--- src/rtl/mux_pkg.sv ---
// Shared types and helpers for the N-channel registered mux.
// Imported by the arbiter and the mux top.
package mux_pkg;

    typedef enum logic {
        MUX_SEL_EXT = 1'b0,
        MUX_SEL_RR  = 1'b1
    } mux_mode_e;

    // Index width that never collapses to zero bits.
    function automatic int clog2_min1(input int n);
        return (n <= 2) ? 1 : $clog2(n);
    endfunction

endpackage

--- src/rtl/rr_arbiter.sv ---
// Round-robin arbiter: grants the first requester at or after ptr.
// ptr moves past the winner only when the grant is actually taken.
module rr_arbiter
    import mux_pkg::*;
#(
    parameter int NUM_INPUTS = 4,
    localparam int SEL_W = clog2_min1(NUM_INPUTS)
) (
    input  logic                  clk,
    input  logic                  reset,
    input  logic [NUM_INPUTS-1:0] req,
    input  logic                  advance,
    output logic                  grant_valid,
    output logic [SEL_W-1:0]      grant_idx
);

    logic [SEL_W-1:0] ptr_q, ptr_d;

    // Scan from the farthest offset down so the nearest requester wins.
    always_comb begin
        int k;
        grant_valid = 1'b0;
        grant_idx   = '0;
        for (int o = NUM_INPUTS - 1; o >= 0; o--) begin
            k = int'(ptr_q) + o;
            if (k >= NUM_INPUTS) k = k - NUM_INPUTS;
            if (req[k]) begin
                grant_valid = 1'b1;
                grant_idx   = SEL_W'(k);
            end
        end
    end

    always_comb begin
        ptr_d = ptr_q;
        if (advance && grant_valid) begin
            if (grant_idx == SEL_W'(NUM_INPUTS - 1)) ptr_d = '0;
            else ptr_d = grant_idx + 1'b1;
        end
    end

    always_ff @(posedge clk) begin
        if (reset) ptr_q <= '0;
        else       ptr_q <= ptr_d;
    end

endmodule

--- src/rtl/muxn_arb.sv ---
// N-channel registered mux with valid/ready on every channel.
// Channel choice comes from select or from a round-robin arbiter.
module muxn_arb
    import mux_pkg::*;
#(
    parameter int        DATA_SIZE  = 32,
    parameter int        NUM_INPUTS = 4,
    parameter mux_mode_e ARB_MODE   = MUX_SEL_EXT,
    localparam int       SEL_W      = clog2_min1(NUM_INPUTS)
) (
    input  logic                            clk,
    input  logic                            reset,
    input  logic [NUM_INPUTS*DATA_SIZE-1:0] in_data,
    input  logic [NUM_INPUTS-1:0]           in_valid,
    output logic [NUM_INPUTS-1:0]           in_ready,
    input  logic [SEL_W-1:0]                select,
    output logic [DATA_SIZE-1:0]            out_data,
    output logic                            out_valid,
    input  logic                            out_ready,
    output logic [SEL_W-1:0]                out_src
);

    logic                 load, xfer, gnt_v;
    logic [SEL_W-1:0]     gnt_idx;
    logic [DATA_SIZE-1:0] gnt_data;
    logic [DATA_SIZE-1:0] data_q, data_d;
    logic [SEL_W-1:0]     src_q, src_d;
    logic                 valid_q, valid_d;

    assign load = !valid_q || out_ready;
    assign xfer = gnt_v && load && !reset;

    generate
        if (ARB_MODE == MUX_SEL_RR) begin : g_rr
            logic unused_sel;
            assign unused_sel = ^select;
            rr_arbiter #(
                .NUM_INPUTS(NUM_INPUTS)
            ) u_rr (
                .clk        (clk),
                .reset      (reset),
                .req        (in_valid),
                .advance    (xfer),
                .grant_valid(gnt_v),
                .grant_idx  (gnt_idx)
            );
        end else begin : g_ext
            // Out-of-range select matches no channel, so no grant.
            always_comb begin
                gnt_v   = 1'b0;
                gnt_idx = select;
                for (int i = 0; i < NUM_INPUTS; i++) begin
                    if (select == SEL_W'(i) && in_valid[i]) gnt_v = 1'b1;
                end
            end
        end
    endgenerate

    always_comb begin
        gnt_data = '0;
        in_ready = '0;
        for (int i = 0; i < NUM_INPUTS; i++) begin
            if (gnt_idx == SEL_W'(i)) begin
                gnt_data    = in_data[i*DATA_SIZE +: DATA_SIZE];
                in_ready[i] = xfer;
            end
        end
    end

    always_comb begin
        valid_d = valid_q;
        data_d  = data_q;
        src_d   = src_q;
        if (xfer) begin
            valid_d = 1'b1;
            data_d  = gnt_data;
            src_d   = gnt_idx;
        end else if (load) begin
            valid_d = 1'b0;
        end
    end

    always_ff @(posedge clk) begin
        if (reset) begin
            valid_q <= 1'b0;
            data_q  <= '0;
            src_q   <= '0;
        end else begin
            valid_q <= valid_d;
            data_q  <= data_d;
            src_q   <= src_d;
        end
    end

    assign out_data  = data_q;
    assign out_valid = valid_q;
    assign out_src   = src_q;

endmodule

--- config.mk ---
export PLATFORM = ihp-sg13g2
export DESIGN_NAME = muxn_arb
export DESIGN_NICKNAME = d
export VERILOG_FILES = /design/src/rtl/mux_pkg.sv /design/src/rtl/rr_arbiter.sv /design/src/rtl/muxn_arb.sv
export SDC_FILE = /design/constraint.sdc
export NUM_CORES = 1
export LEC_CHECK = 0
export ABC_AREA = 1
export ABC_CLOCK_PERIOD_IN_PS = 1050
export BUFFER_PORTS_ARGS = -buffer_cell sg13g2_buf_2
export CORE_MARGIN = 35
export CORE_UTILIZATION = 30
export CTS_CLUSTER_DIAMETER = 60
export DETAILED_ROUTE_END_ITERATION = 12
export PLACE_DENSITY = 0.56
export SLEW_MARGIN = 15
export SYNTH_ARGS = -nofsm -noshare
export SYNTH_HDL_FRONTEND = slang
export SYNTH_HIERARCHICAL = 1
export SYNTH_SLANG_ARGS = --single-unit
--- constraint.sdc ---
create_clock -name clk -period 1.05 [get_ports clk]
set_input_delay 0 -clock clk [delete_from_list [all_inputs] [get_ports clk]]
set_output_delay 0 -clock clk [all_outputs]
set_load 0.01 [all_outputs]
Yosys cells after proc, flatten, opt, wreduce, memory -nomap -nowiden
Index checks and enable logic that the tools add are counted.

storage, ports and cells
  flip-flop bits (word level) = 35
  input bits = 137
  output and inout bits = 39
  logic and storage cells = 31

operators by class
  equal/unequal tests = 3
  muxes and demuxes = 14
  reductions and logical operators = 11

operators with widths
  operator            number
  $mux 32             4
  $mux 1              10
  $logic_and 1x1->1   6
  $eq 2x2->1 const B  2
  $eq 2x1->1 const B  1
  $logic_not 1->1     2
  $logic_not 2->1     1
  $reduce_bool 2->1   1
  $logic_or 1x1->1    1

Depth between registers and ports, before layout
Gate-level depths: netlist of the first run.

  depth after elaboration = 9
  depth in mapped cells = 11
  depth with buffers taken out = 8

Worst setup path after synthesis of the first run
Ideal clock, no wire load.

  path kind = register to register
  start point = register valid_q, in the netlist out_valid
  end point = register data_q[10], in the netlist out_data[10]
  library setup time = 0.121 ns
  data arrival time = 0.727 ns
  required time = 0.929 ns
  setup slack = 0.202 ns
  cell stages (with the launch flop) = 8
  buffers on the path = 3
  period minus slack after synthesis = 0.848 ns
  path through = dfrbpq_1 > a21oi_1 > nor2b_2 > buf_2 > buf_8 > buf_8 > nor2_1 > nor2_1

between the ends
  longest elaborated chain between the ends = 4

RTL lines
  item                             line            text
  from (decl)                      muxn_arb.sv:28  logic valid_q, valid_d;
  from (signal assigned)           muxn_arb.sv:89  valid_q <= valid_d;
  $logic_not 1->1                  muxn_arb.sv:30  assign load = !valid_q || out_ready;
  $logic_or 1x1->1                 muxn_arb.sv:30
  $logic_and 1x1->1 (2 in series)  muxn_arb.sv:31  assign xfer = gnt_v && load && !reset;
  to (signal assigned)             muxn_arb.sv:90  data_q <= data_d;
  to (decl)                        muxn_arb.sv:26  logic [DATA_SIZE-1:0] data_q, data_d;

Every way passes these cells.
A chain may end at the register's enable or synchronous reset.

Worst setup path after layout of the first run
  start point = register valid_q, in the netlist out_valid
  end point = register data_q[15], in the netlist out_data[15]

The elaborated chain is that of the path after synthesis.

==> qor.txt, run 1 <==
Area growth from synthesis to layout: 45.4%
Hold/Removal Path Class: input pin to flip-flop
Number of nets in the layout: 794
Worst-path maximum fanout: 7
Largest net degree at the start of global routing: 9
Tightest hold margin: 85.3 ps
Internal power: 2650 uW
Worst Hold Depth: 6
Series of cell instances along the critical path: a21oi_2, nor2b_2, buf_2, buf_8, buf_2, nand2_1, nand2_1, nor2_1
Part of the total power dissipated in combinational logic: 22.6%
Metal3 wire length: 8.56 mm
Reg2reg path depth: 8
Final Hold Vio Count: 0
Clock latency reported for the late side of the worst-skew pair: 220 ps
Worst reg2reg path startpoint: out_valid
Area of the multi-input gates: 0.00278 mm2
Mapped Cells: 416
Final worst path period need: 984 ps
Overall routing resource usage: 6.08%
Number of top-level pins: 176
Leakage Power: 0.540 uW
Detailed placement HPWL: 15.9 mm
Clock tree root driver cell: sg13g2_buf_4
Run status: finished clean
Final RePlAce weighted congestion: 0.604
Part of the power in the clock network: 19.4%
Number of well taps: 0
Number of filler instances in the final layout: 1040
Number of H-tree branching levels: 3
Violation count after the first detailed-route iteration: 154
Synth top area share: 35.3%
Sequential cell area: 0.00172 mm2
Critical path class: flip-flop to flip-flop
Proportion of total power due to net switching: 21.7%
Detailed-routed wire length on Metal4: 176 um
Longest individual stage delay on the worst path: 190 ps
Core occupancy in the finished layout: 46.0%
Flip-flop and latch count after synthesis: 35
TritonCTS clock tree: built
Routed Metal2 length: 9.53 mm
Core footprint: 0.0153 mm2
Initial antenna violation count: 0
Final routed DRC violation total: 0
Ranking of synthesized cells by instance count: 139 x sg13g2_nand2_1, 66 x sg13g2_nor2_1, 50 x sg13g2_and2_1
Setup violation total in the final timing report: 0
Slew Viols, Final: 0
Leading cell types by total area after synthesis: sg13g2_dfrbpq_1 35%, sg13g2_nand2_1 21%, sg13g2_nor2_1 9.9%
Top-count cell post-synth: sg13g2_nand2_1
Max Cap Violations: 0
CTS Sinks: 35
Number of CTS-inserted buffers: 9
Distinct cell type count after synthesis: 17
Share of cells above drive strength 1: 31.8%
Via count: 3160
Syn Area/Cell: 11.7 um2
Area of the die: 0.0389 mm2
Relative max-transition margin: 90.0%
Number of diodes added for antenna fixing: 0
Number of max-fanout violations in the final report: 0
Sum of negative setup slack: 0 ps
Wire length of the first global-routing pass: 25.4 mm
Post-DRT Antenna Nets: 0
Crit end category: flip-flop
Number of placement rows: 32
Number of warnings issued by yosys: 3
Effective utilization at floorplan: 31.7%
Data arrival time of the worst path: 1100 ps
Vias in the first global route: 3250
Input/output buffers: 175
Via count normalized by instance count: 4.79
Critical path required time: 1160 ps
Remaining global-route overflow: 0
Cell taking the most area after synthesis: sg13g2_dfrbpq_1
Least-Margin Pin Slew: 250 ps
Routed length per instance: 27.7 um
Routed Wire Length: 18.3 mm
Die boundary width: 197 um
Library cell contributing the largest single delay on the critical path: sg13g2_dfrbpq_2
Dominant synthesized flop cell: sg13g2_dfrbpq_1
Final Cycle Share: 93.7%
Psw: 734 uW
Unrepaired setup endpoints after global routing: false
Power consumption: 3390 uW
Register clock-pin slew on the reported worst setup and hold paths: 40 ps
Length of the first detailed-routing pass in iterations: 4
Longest Clk Path Bufs: 2
Portion of the post-synthesis area used by sequential elements: 35.3%
Worst Hold Path EP: out_src[1]
Capturing point of the worst reg2reg path: out_data[15]
Setup slack of the worst register-to-register path: 70 ps
Share of power burned in registers: 58.0%
PwrDens: 480 mW/mm2
Maximum ir drop on the vdd rail: 23.9 mV
Final Skew: 3.73 ps
Vertical die dimension: 197 um
Crit start category: flip-flop
Fmax achieved: 1020 MHz
Cell area after synthesis: 0.00485 mm2
Hold path startpoint: reset
placed cells by master (no fill, tap or decap):
cell type             count
sg13g2_a21oi_2            1
sg13g2_buf_1             29
sg13g2_nand2_1          139
sg13g2_inv_1             10
sg13g2_nor3_1            28
sg13g2_nor2b_1           14
sg13g2_inv_2              1
sg13g2_dfrbpq_2           1
sg13g2_buf_4             11
sg13g2_and2_1            50
sg13g2_a21oi_1            1
sg13g2_nor2_1            66
sg13g2_buf_2            184
sg13g2_tiehi             35
sg13g2_nand3_1           42
sg13g2_dlygate4sd3_1      2
sg13g2_nor2_2             4
sg13g2_buf_8              7
sg13g2_nor2b_2            1
sg13g2_dfrbpq_1          34
registers in the layout, summed over array words and instances (netlist names):
name and cells:
out_data 32, out_src 2, out_valid 1
how the worst max path moves through the flow:
stage	from	end	depth (start not counted)
CTS	out_valid	in_ready[3]	6
floorplan	out_valid	out_data[10]	7
global route	out_valid	out_data[9]	8
global placement	select[0]	out_data[27]	10
finish	out_valid	out_data[15]	8
detailed placement	select[0]	out_data[28]	11
through the flow:
stage                     setup slack [ps]  cell area [um2]  cells
after CTS                           -0.182             7020    658
after detailed placement             -35.4             6810    641
final                                 66.4             7050    660
after global routing                 0.129             7050    660
after global placement                14.3             6810    641
after floorplan                        202             5100    450
layer usage:
layer   global-route usage (%)  share of wire, %  vias to the layer above
Metal5                       0                 0                        -
Metal4                       0              0.96                        0
Metal3                    10.4                47                       24
Metal2                    14.3                52                     1361
Metal1                       -                 -                     1775
logic make-up (layout without fill, tap and decap cells):
kind of cell           count (synthesis)  count (layout)  synth area share [%]
flip-flops                            35              35                  35.3
AO/OA/AOI/OAI                          2               2                 0.374
other                                  1              35                 0.150
buffers and inverters                 34             244                  7.26
AND/OR/NAND/NOR                      344             344                  56.9
area by class of cell:
type | count | share of cell area (%)
Clock buffer | 9 | 1.85
Clock inverter | 5 | 0.386
Inverter | 6 | 0.489
Multi-Input combinational cell | 346 | 39.5
Sequential cell | 35 | 24.3
Tie cell | 35 | 3.60
Timing Repair Buffer | 224 | 29.9
power groups by stage:
stage | logic, uW | clock network, uW | registers [uW]
6_report | 765 | 656 | 1970
5_1_grt | 854 | 743 | 1970
4_1_cts | 770 | 687 | 1970
3_5_place_dp | 757 | 0 | 1990
3_3_place_gp | 749 | 0 | 1990
2_1_floorplan | 364 | 0 | 2000
critical path: cells and delay by family, from the launching register on:
| kind | cells | cell delay (ps) |
|---|---|---|
| buf+inv | 3 | 320 |
| simple gates | 4 | 280 |
| flops | 1 | 190 |
| compound gates | 1 | 80 |
repair_timing:
| item | 4_1_cts | 5_1_grt |
|---|---|---|
| pin swaps | 0 | 0 |
| setup buffers | 1 | 2 |
| setup endpoints to repair | 4 | 16 |
| hold buffers | 2 | 0 |
| resized for setup | 3 | 4 |
| hold endpoints to repair | 1 | 0 |
(Power assumes the default switching activity.)
==> run 2, diff against run 1 <==
ABC_CLOCK_PERIOD_IN_PS = 1200   (was 1050)
clock period = 1.2 ns   (was 1.05 ns; I/O delays follow)
==> run 2 against run 1 <==
Effect of this change:
- final cell count fell by 0.30%
- sequential power fell by 13%
- global-route usage fell by 0.079 points
- critical endpoint is now in_ready[3]
- register-to-register slack improved by 50 ps
- cell area fell by 1.6%
- wire length fell by 2.2%
- clock-buffer cell count did not move
- die area did not move
- largest power group unchanged
- clock skew rose by 1.0 ps
- total power fell by 13%
- clock power fell by 13%
==> qor.txt, run 2 (same netlist as run 1, synthesis figures left out) <==
Violation count after the first detailed-route iteration: 136 (-12%)
Overall routing resource usage: 6.00% (-0.079 points)
Slew Viols, Final: 0 (unchanged)
Via count normalized by instance count: 4.76 (-0.65%)
Leading cell type in the layout, fill and taps excluded: sg13g2_buf_2
Critical path required time: 1200 ps (+40 ps)
Final Hold Vio Count: 0 (unchanged)
Area of the die: 0.0389 mm2 (unchanged)
Worst-path maximum fanout: 8 (+1)
Most frequent cells in the layout: 184 x sg13g2_buf_2, 139 x sg13g2_nand2_1, 66 x sg13g2_nor2_1, 50 x sg13g2_and2_1, 42 x sg13g2_nand3_1
Final routed DRC violation total: 0 (unchanged)
Number of H-tree branching levels: 3 (unchanged)
Detailed placement HPWL: 15.8 mm (-0.67%)
Leakage Power: 0.546 uW (+1.0%)
Clock latency reported for the late side of the worst-skew pair: 230 ps (about the same)
Number of nets in the layout: 792 (-0.25%)
Relative max-transition margin: 91.1% (+1.1 points)
Area growth from synthesis to layout: 43.0%
Run status: finished clean
Routed Metal2 length: 9.13 mm (-4.2%)
Number of diodes added for antenna fixing: 0 (unchanged)
Number of placement rows: 32 (unchanged)
Final Cycle Share: 93.2%
Fmax achieved: 894 MHz
Least-Margin Pin Slew: 223 ps (-26.9 ps)
Reg2reg path depth: 8 (unchanged)
Post-DRT Antenna Nets: 0 (unchanged)
Crit start category: input pin
Routed length per instance: 27.2 um (-1.9%)
Length of the first detailed-routing pass in iterations: 4 (unchanged)
Via count: 3130 (-0.95%)
Largest net degree at the start of global routing: 9 (unchanged)
Core footprint: 0.0153 mm2 (unchanged)
Unrepaired setup endpoints after global routing: false
Final Skew: 4.74 ps (+1.01 ps)
Hold/Removal Path Class: input pin to flip-flop
PwrDens: 423 mW/mm2 (-12%)
Number of well taps: 0 (unchanged)
Detailed-routed wire length on Metal4: 171 um (-2.8%)
Data arrival time of the worst path: 1120 ps (+20 ps)
Maximum ir drop on the vdd rail: 9.67 mV (-60%)
Share of cells above drive strength 1: 30.7% (-1.1 points)
Longest Clk Path Bufs: 2 (unchanged)
Final RePlAce weighted congestion: 0.609 (+0.86%)
Max Cap Violations: 0 (unchanged)
Register clock-pin slew on the reported worst setup and hold paths: 40 ps (about the same)
Routed Wire Length: 17.9 mm (-2.2%)
Setup violation total in the final timing report: 0 (unchanged)
Input/output buffers: 175 (unchanged)
TritonCTS clock tree: built
Tightest hold margin: 98.9 ps (+13.7 ps)
Vertical die dimension: 197 um (unchanged)
Effective utilization at floorplan: 31.7% (unchanged)
CTS Sinks: 35 (unchanged)
Number of top-level pins: 176 (unchanged)
Number of filler instances in the final layout: 1040 (unchanged)
Worst Hold Depth: 6 (unchanged)
Number of CTS-inserted buffers: 9 (unchanged)
Number of max-fanout violations in the final report: 0 (unchanged)
Critical path class: input pin to output pin
Clock tree root driver cell: sg13g2_buf_4
Remaining global-route overflow: 0 (unchanged)
Initial antenna violation count: 0 (unchanged)
Vias in the first global route: 3292 (+1.3%)
Sum of negative setup slack: 0 ps (unchanged)
Flip-flop count of the largest register, all copies and words added: 32 (unchanged)
Metal3 wire length: 8.56 mm (about the same)
Die boundary width: 197 um (unchanged)
Wire length of the first global-routing pass: 24.8 mm (-2.1%)
Final worst path period need: 1120 ps
Crit end category: output pin
run 2: cell count changes in the layout (fill, tap and decap cells not counted):
| cell | change |
|---|---|
| sg13g2_dfrbpq_1 | +1 |
| sg13g2_buf_8 | -5 |
| sg13g2_buf_4 | -2 |
| sg13g2_buf_1 | +5 |
| sg13g2_dfrbpq_2 | -1 |
run 2: final timing paths:
check / startpoint / to / slack [ps]
max reg2reg: out_valid / out_data[16] / 120
min: in_data[40] / out_data[8] / 100
min reg2reg: out_data[22] / out_data[22] / 310
max: reset / in_ready[3] / 80
run 2: per-stage QoR:
| step | worst slack (ps) | instance area [um2] | total power, uW | utilization, % | cells |
|---|---|---|---|---|---|
| final | 81.2 | 6940 | 2930 | 45.3 | 658 |
| after global routing | 5.66 | 6940 | 3100 | 45.3 | 658 |
| after CTS | 35.6 | 6930 | 2980 | 45.2 | 658 |
| after detailed placement | 65.0 | 6740 | 2380 | 44.0 | 641 |
| after global placement | 85.9 | 6740 | 2380 | 44.0 | 641 |
| after floorplan | 352 | 5100 | 2070 | - | 450 |
run 2: cell type report:
type | count | area [um2] | share of cell area [%]
sequential | 35 | 1710 | 24.7
timing repair buffer | 222 | 2000 | 28.8
multi-input combinational | 346 | 2780 | 40.1
tie | 35 | 254 | 3.66
clock buffer | 9 | 131 | 1.88
inverter | 6 | 34.5 | 0.497
clock inverter | 5 | 27.2 | 0.392
run 2: worst max-delay path: stages:
cell                  delay (ps)
sg13g2_dlygate4sd3_1         360
sg13g2_buf_2                  90
sg13g2_a21oi_2                70
sg13g2_nor2b_2               140
sg13g2_buf_8                 100
sg13g2_buf_2                 100
sg13g2_inv_2                  60
sg13g2_nor3_1                 90
sg13g2_buf_2                 110
run 2: where the power goes:
part	switching (uW)	internal [uW]	total, uW
clock	282	287	570
combinational	323	321	644
sequential	28.4	1690	1720
total	634	2300	2930
run 2: metal layers:
metal   vias to the layer above  track usage [%]  part of all wire, %
Metal3                       28             10.5                   48
Metal2                     1325             13.9                   51
Metal5                        -                0                    0
Metal1                     1777                -                    -
Metal4                        0                0                 0.96
run 2: timing repair:
item	CTS	global route
setup endpoints to repair	3	4
setup buffers	1	0
hold endpoints to repair	1	0
hold buffers	2	0
gates resized for setup	0	1
==> run 3, diff against run 2 <==
ABC_CLOCK_PERIOD_IN_PS = 1260   (was 1200)
TNS_END_PERCENT = 5   (was unset)
clock period = 1.26 ns   (was 1.2 ns; I/O delays follow)
==> run 3 against run 2 <==
Effect of this change:
- critical path type unchanged
- sequential cell count stayed put
- total power down 4.1%
- global-route usage rose by 0.17 points
- clock power shrank 2%
- clock-buffer cell count is the same
- largest power group unchanged
- core utilization is 0.13 points higher
==> qor.txt, run 3 (same netlist as run 1, synthesis figures left out) <==
Vertical die dimension: 197 um (unchanged)
CTS Sinks: 35 (unchanged)
Area of the die: 0.0389 mm2 (unchanged)
Max Cap Violations: 0 (unchanged)
TritonCTS clock tree: built
Critical path class: input pin to output pin
Crit end category: output pin
Number of max-fanout violations in the final report: 0 (unchanged)
Core footprint: 0.0153 mm2 (unchanged)
Number of CTS-inserted buffers: 9 (unchanged)
Worst-path maximum fanout: 6 (-2)
Detailed placement HPWL: 16.2 mm (+2.4%)
Longest Clk Path Bufs: 2 (unchanged)
Number of filler instances in the final layout: 1007 (-3.2%)
Final worst path period need: 1180 ps
Most frequent cells in the layout: 182 x sg13g2_buf_2, 139 x sg13g2_nand2_1, 66 x sg13g2_nor2_1, 50 x sg13g2_and2_1, 42 x sg13g2_nand3_1
Final Hold Vio Count: 0 (unchanged)
Final Cycle Share: 93.3%
Number of top-level pins: 176 (unchanged)
Post-DRT Antenna Nets: 0 (unchanged)
Post-route design area: 0.00696 mm2 (+0.29%)
Hold/Removal Path Class: input pin to flip-flop
Detailed-routed wire length on Metal4: 127 um (-26%)
Flip-flop count of the largest register, all copies and words added: 32 (unchanged)
Leakage Power: 0.554 uW (+1.4%)
Data arrival time of the worst path: 1180 ps (+60 ps)
Initial antenna violation count: 0 (unchanged)
Most heavily used metal layer in global routing: Metal2
Leading cell type in the layout, fill and taps excluded: sg13g2_buf_2
Number of nets in the layout: 796 (+0.51%)
Via count: 3137 (+0.22%)
Number of diodes added for antenna fixing: 0 (unchanged)
Final routed DRC violation total: 0 (unchanged)
Critical path required time: 1260 ps (+60 ps)
Remaining global-route overflow: 0 (unchanged)
Reg2reg path depth: 7 (-1)
Metal3 wire length: 8.57 mm (about the same)
Final RePlAce weighted congestion: 0.586 (-3.8%)
Input/output buffers: 175 (unchanged)
Number of well taps: 0 (unchanged)
Run status: finished clean
Effective utilization at floorplan: 31.7% (unchanged)
Overall routing resource usage: 6.17% (+0.17 points)
Least setup slack across all paths after layout: 84.8 ps (+3.61 ps)
Placement-stage cell area: 0.00677 mm2 (+0.46%)
Worst Hold Depth: 6 (unchanged)
Register clock-pin slew on the reported worst setup and hold paths: 50 ps (about the same)
Worst reg2reg path startpoint: out_valid
Maximum ir drop on the vdd rail: 8.64 mV (-11%)
Fmax achieved: 851 MHz
Metal2 Track Usage GR: 14.4% (+0.53 points)
Clock tree root driver cell: sg13g2_buf_4
Via count normalized by instance count: 4.74 (-0.38%)
Relative max-transition margin: 91.4% (+0.25 points)
Crit start category: input pin
Routed Wire Length: 18.3 mm (+2.3%)
Clock latency reported for the late side of the worst-skew pair: 230 ps (about the same)
Power consumption: 2810 uW (-4.1%)
Start point of the critical path: out_ready
Area growth from synthesis to layout: 43.5%
Hold path startpoint: in_data[87]
Share of cells above drive strength 1: 30.1% (-0.64 points)
Routed length per instance: 27.6 um (+1.7%)
Least-Margin Pin Slew: 217 ps (-6.25 ps)
Global Route Metal4 Usage: 0% (unchanged)
Length of the first detailed-routing pass in iterations: 4 (unchanged)
Number of placement rows: 32 (unchanged)
Grt Metal3 use: 10.6% (+0.19 points)
PwrDens: 404 mW/mm2 (-4.4%)
Sum of negative setup slack: 0 ps (unchanged)
Unrepaired setup endpoints after global routing: false
Die boundary width: 197 um (unchanged)
Slew Viols, Final: 0 (unchanged)
Violation count after the first detailed-route iteration: 170 (+25%)
Post-placement setup slack: 145 ps (+79.5 ps)
Routed Metal2 length: 9.58 mm (+4.9%)
Largest net degree at the start of global routing: 9 (unchanged)
Wire length of the first global-routing pass: 25.9 mm (+4.1%)
Number of H-tree branching levels: 3 (unchanged)
Final Skew: 5.37 ps (+0.627 ps)
Post CTS Setup Buffer Count: 0 (-1)
Vias in the first global route: 3382 (+2.7%)
Tightest hold margin: 94.2 ps (-4.75 ps)
Setup violation total in the final timing report: 0 (unchanged)
-- run 3: layout make-up --
class	count	area, um2	area share [%]
Multi-Input combinational cell	346	2780	39.9
Timing Repair Buffer	226	2020	29.0
Sequential cell	35	1710	24.6
Tie cell	35	254	3.65
Clock buffer	9	131	1.88
Inverter	6	34.5	0.495
Clock inverter	5	27.2	0.391
-- run 3: what timing repair did --
action,CTS,global route
hold buffers,1,1
resized for setup,0,1
endpoints found under the setup margin,0,1
hold endpoints to repair,3,1
-- run 3: critical path, stage by stage --
cell	delay [ps]
sg13g2_dlygate4sd3_1	360
sg13g2_buf_2	80
sg13g2_inv_1	40
sg13g2_a21oi_1	120
sg13g2_nor2b_2	200
sg13g2_buf_2	140
sg13g2_inv_2	50
sg13g2_nor3_1	80
sg13g2_buf_2	110
-- run 3: power by group --
group          internal (uW)  switching [uW]  total [uW]
logic                    305             311         616
registers               1610            27.7        1640
clock network            274             285         559
-- run 3: path summary, 6_finish.rpt --
| kind | to | slack (ps) |
|---|---|---|
| max | in_ready[3] | 80 |
| min | out_data[23] | 90 |
| max reg2reg | out_data[18] | 200 |
| min reg2reg | out_data[3] | 310 |
-- run 3: stage by stage --
step / instances / utilization [%]
final: 662 / 45.4
after global routing: 662 / 45.4
after CTS: 661 / 45.3
after detailed placement: 646 / 44.2
after global placement: 646 / 44.2
after floorplan: 450 / -
-- run 3: metal layers --
layer / vias to the layer above / part of all wire [%]
Metal2: 1317 / 52
Metal3: 39 / 47
Metal1: 1781 / -
Metal5: - / 0
Metal4: 0 / 0.69
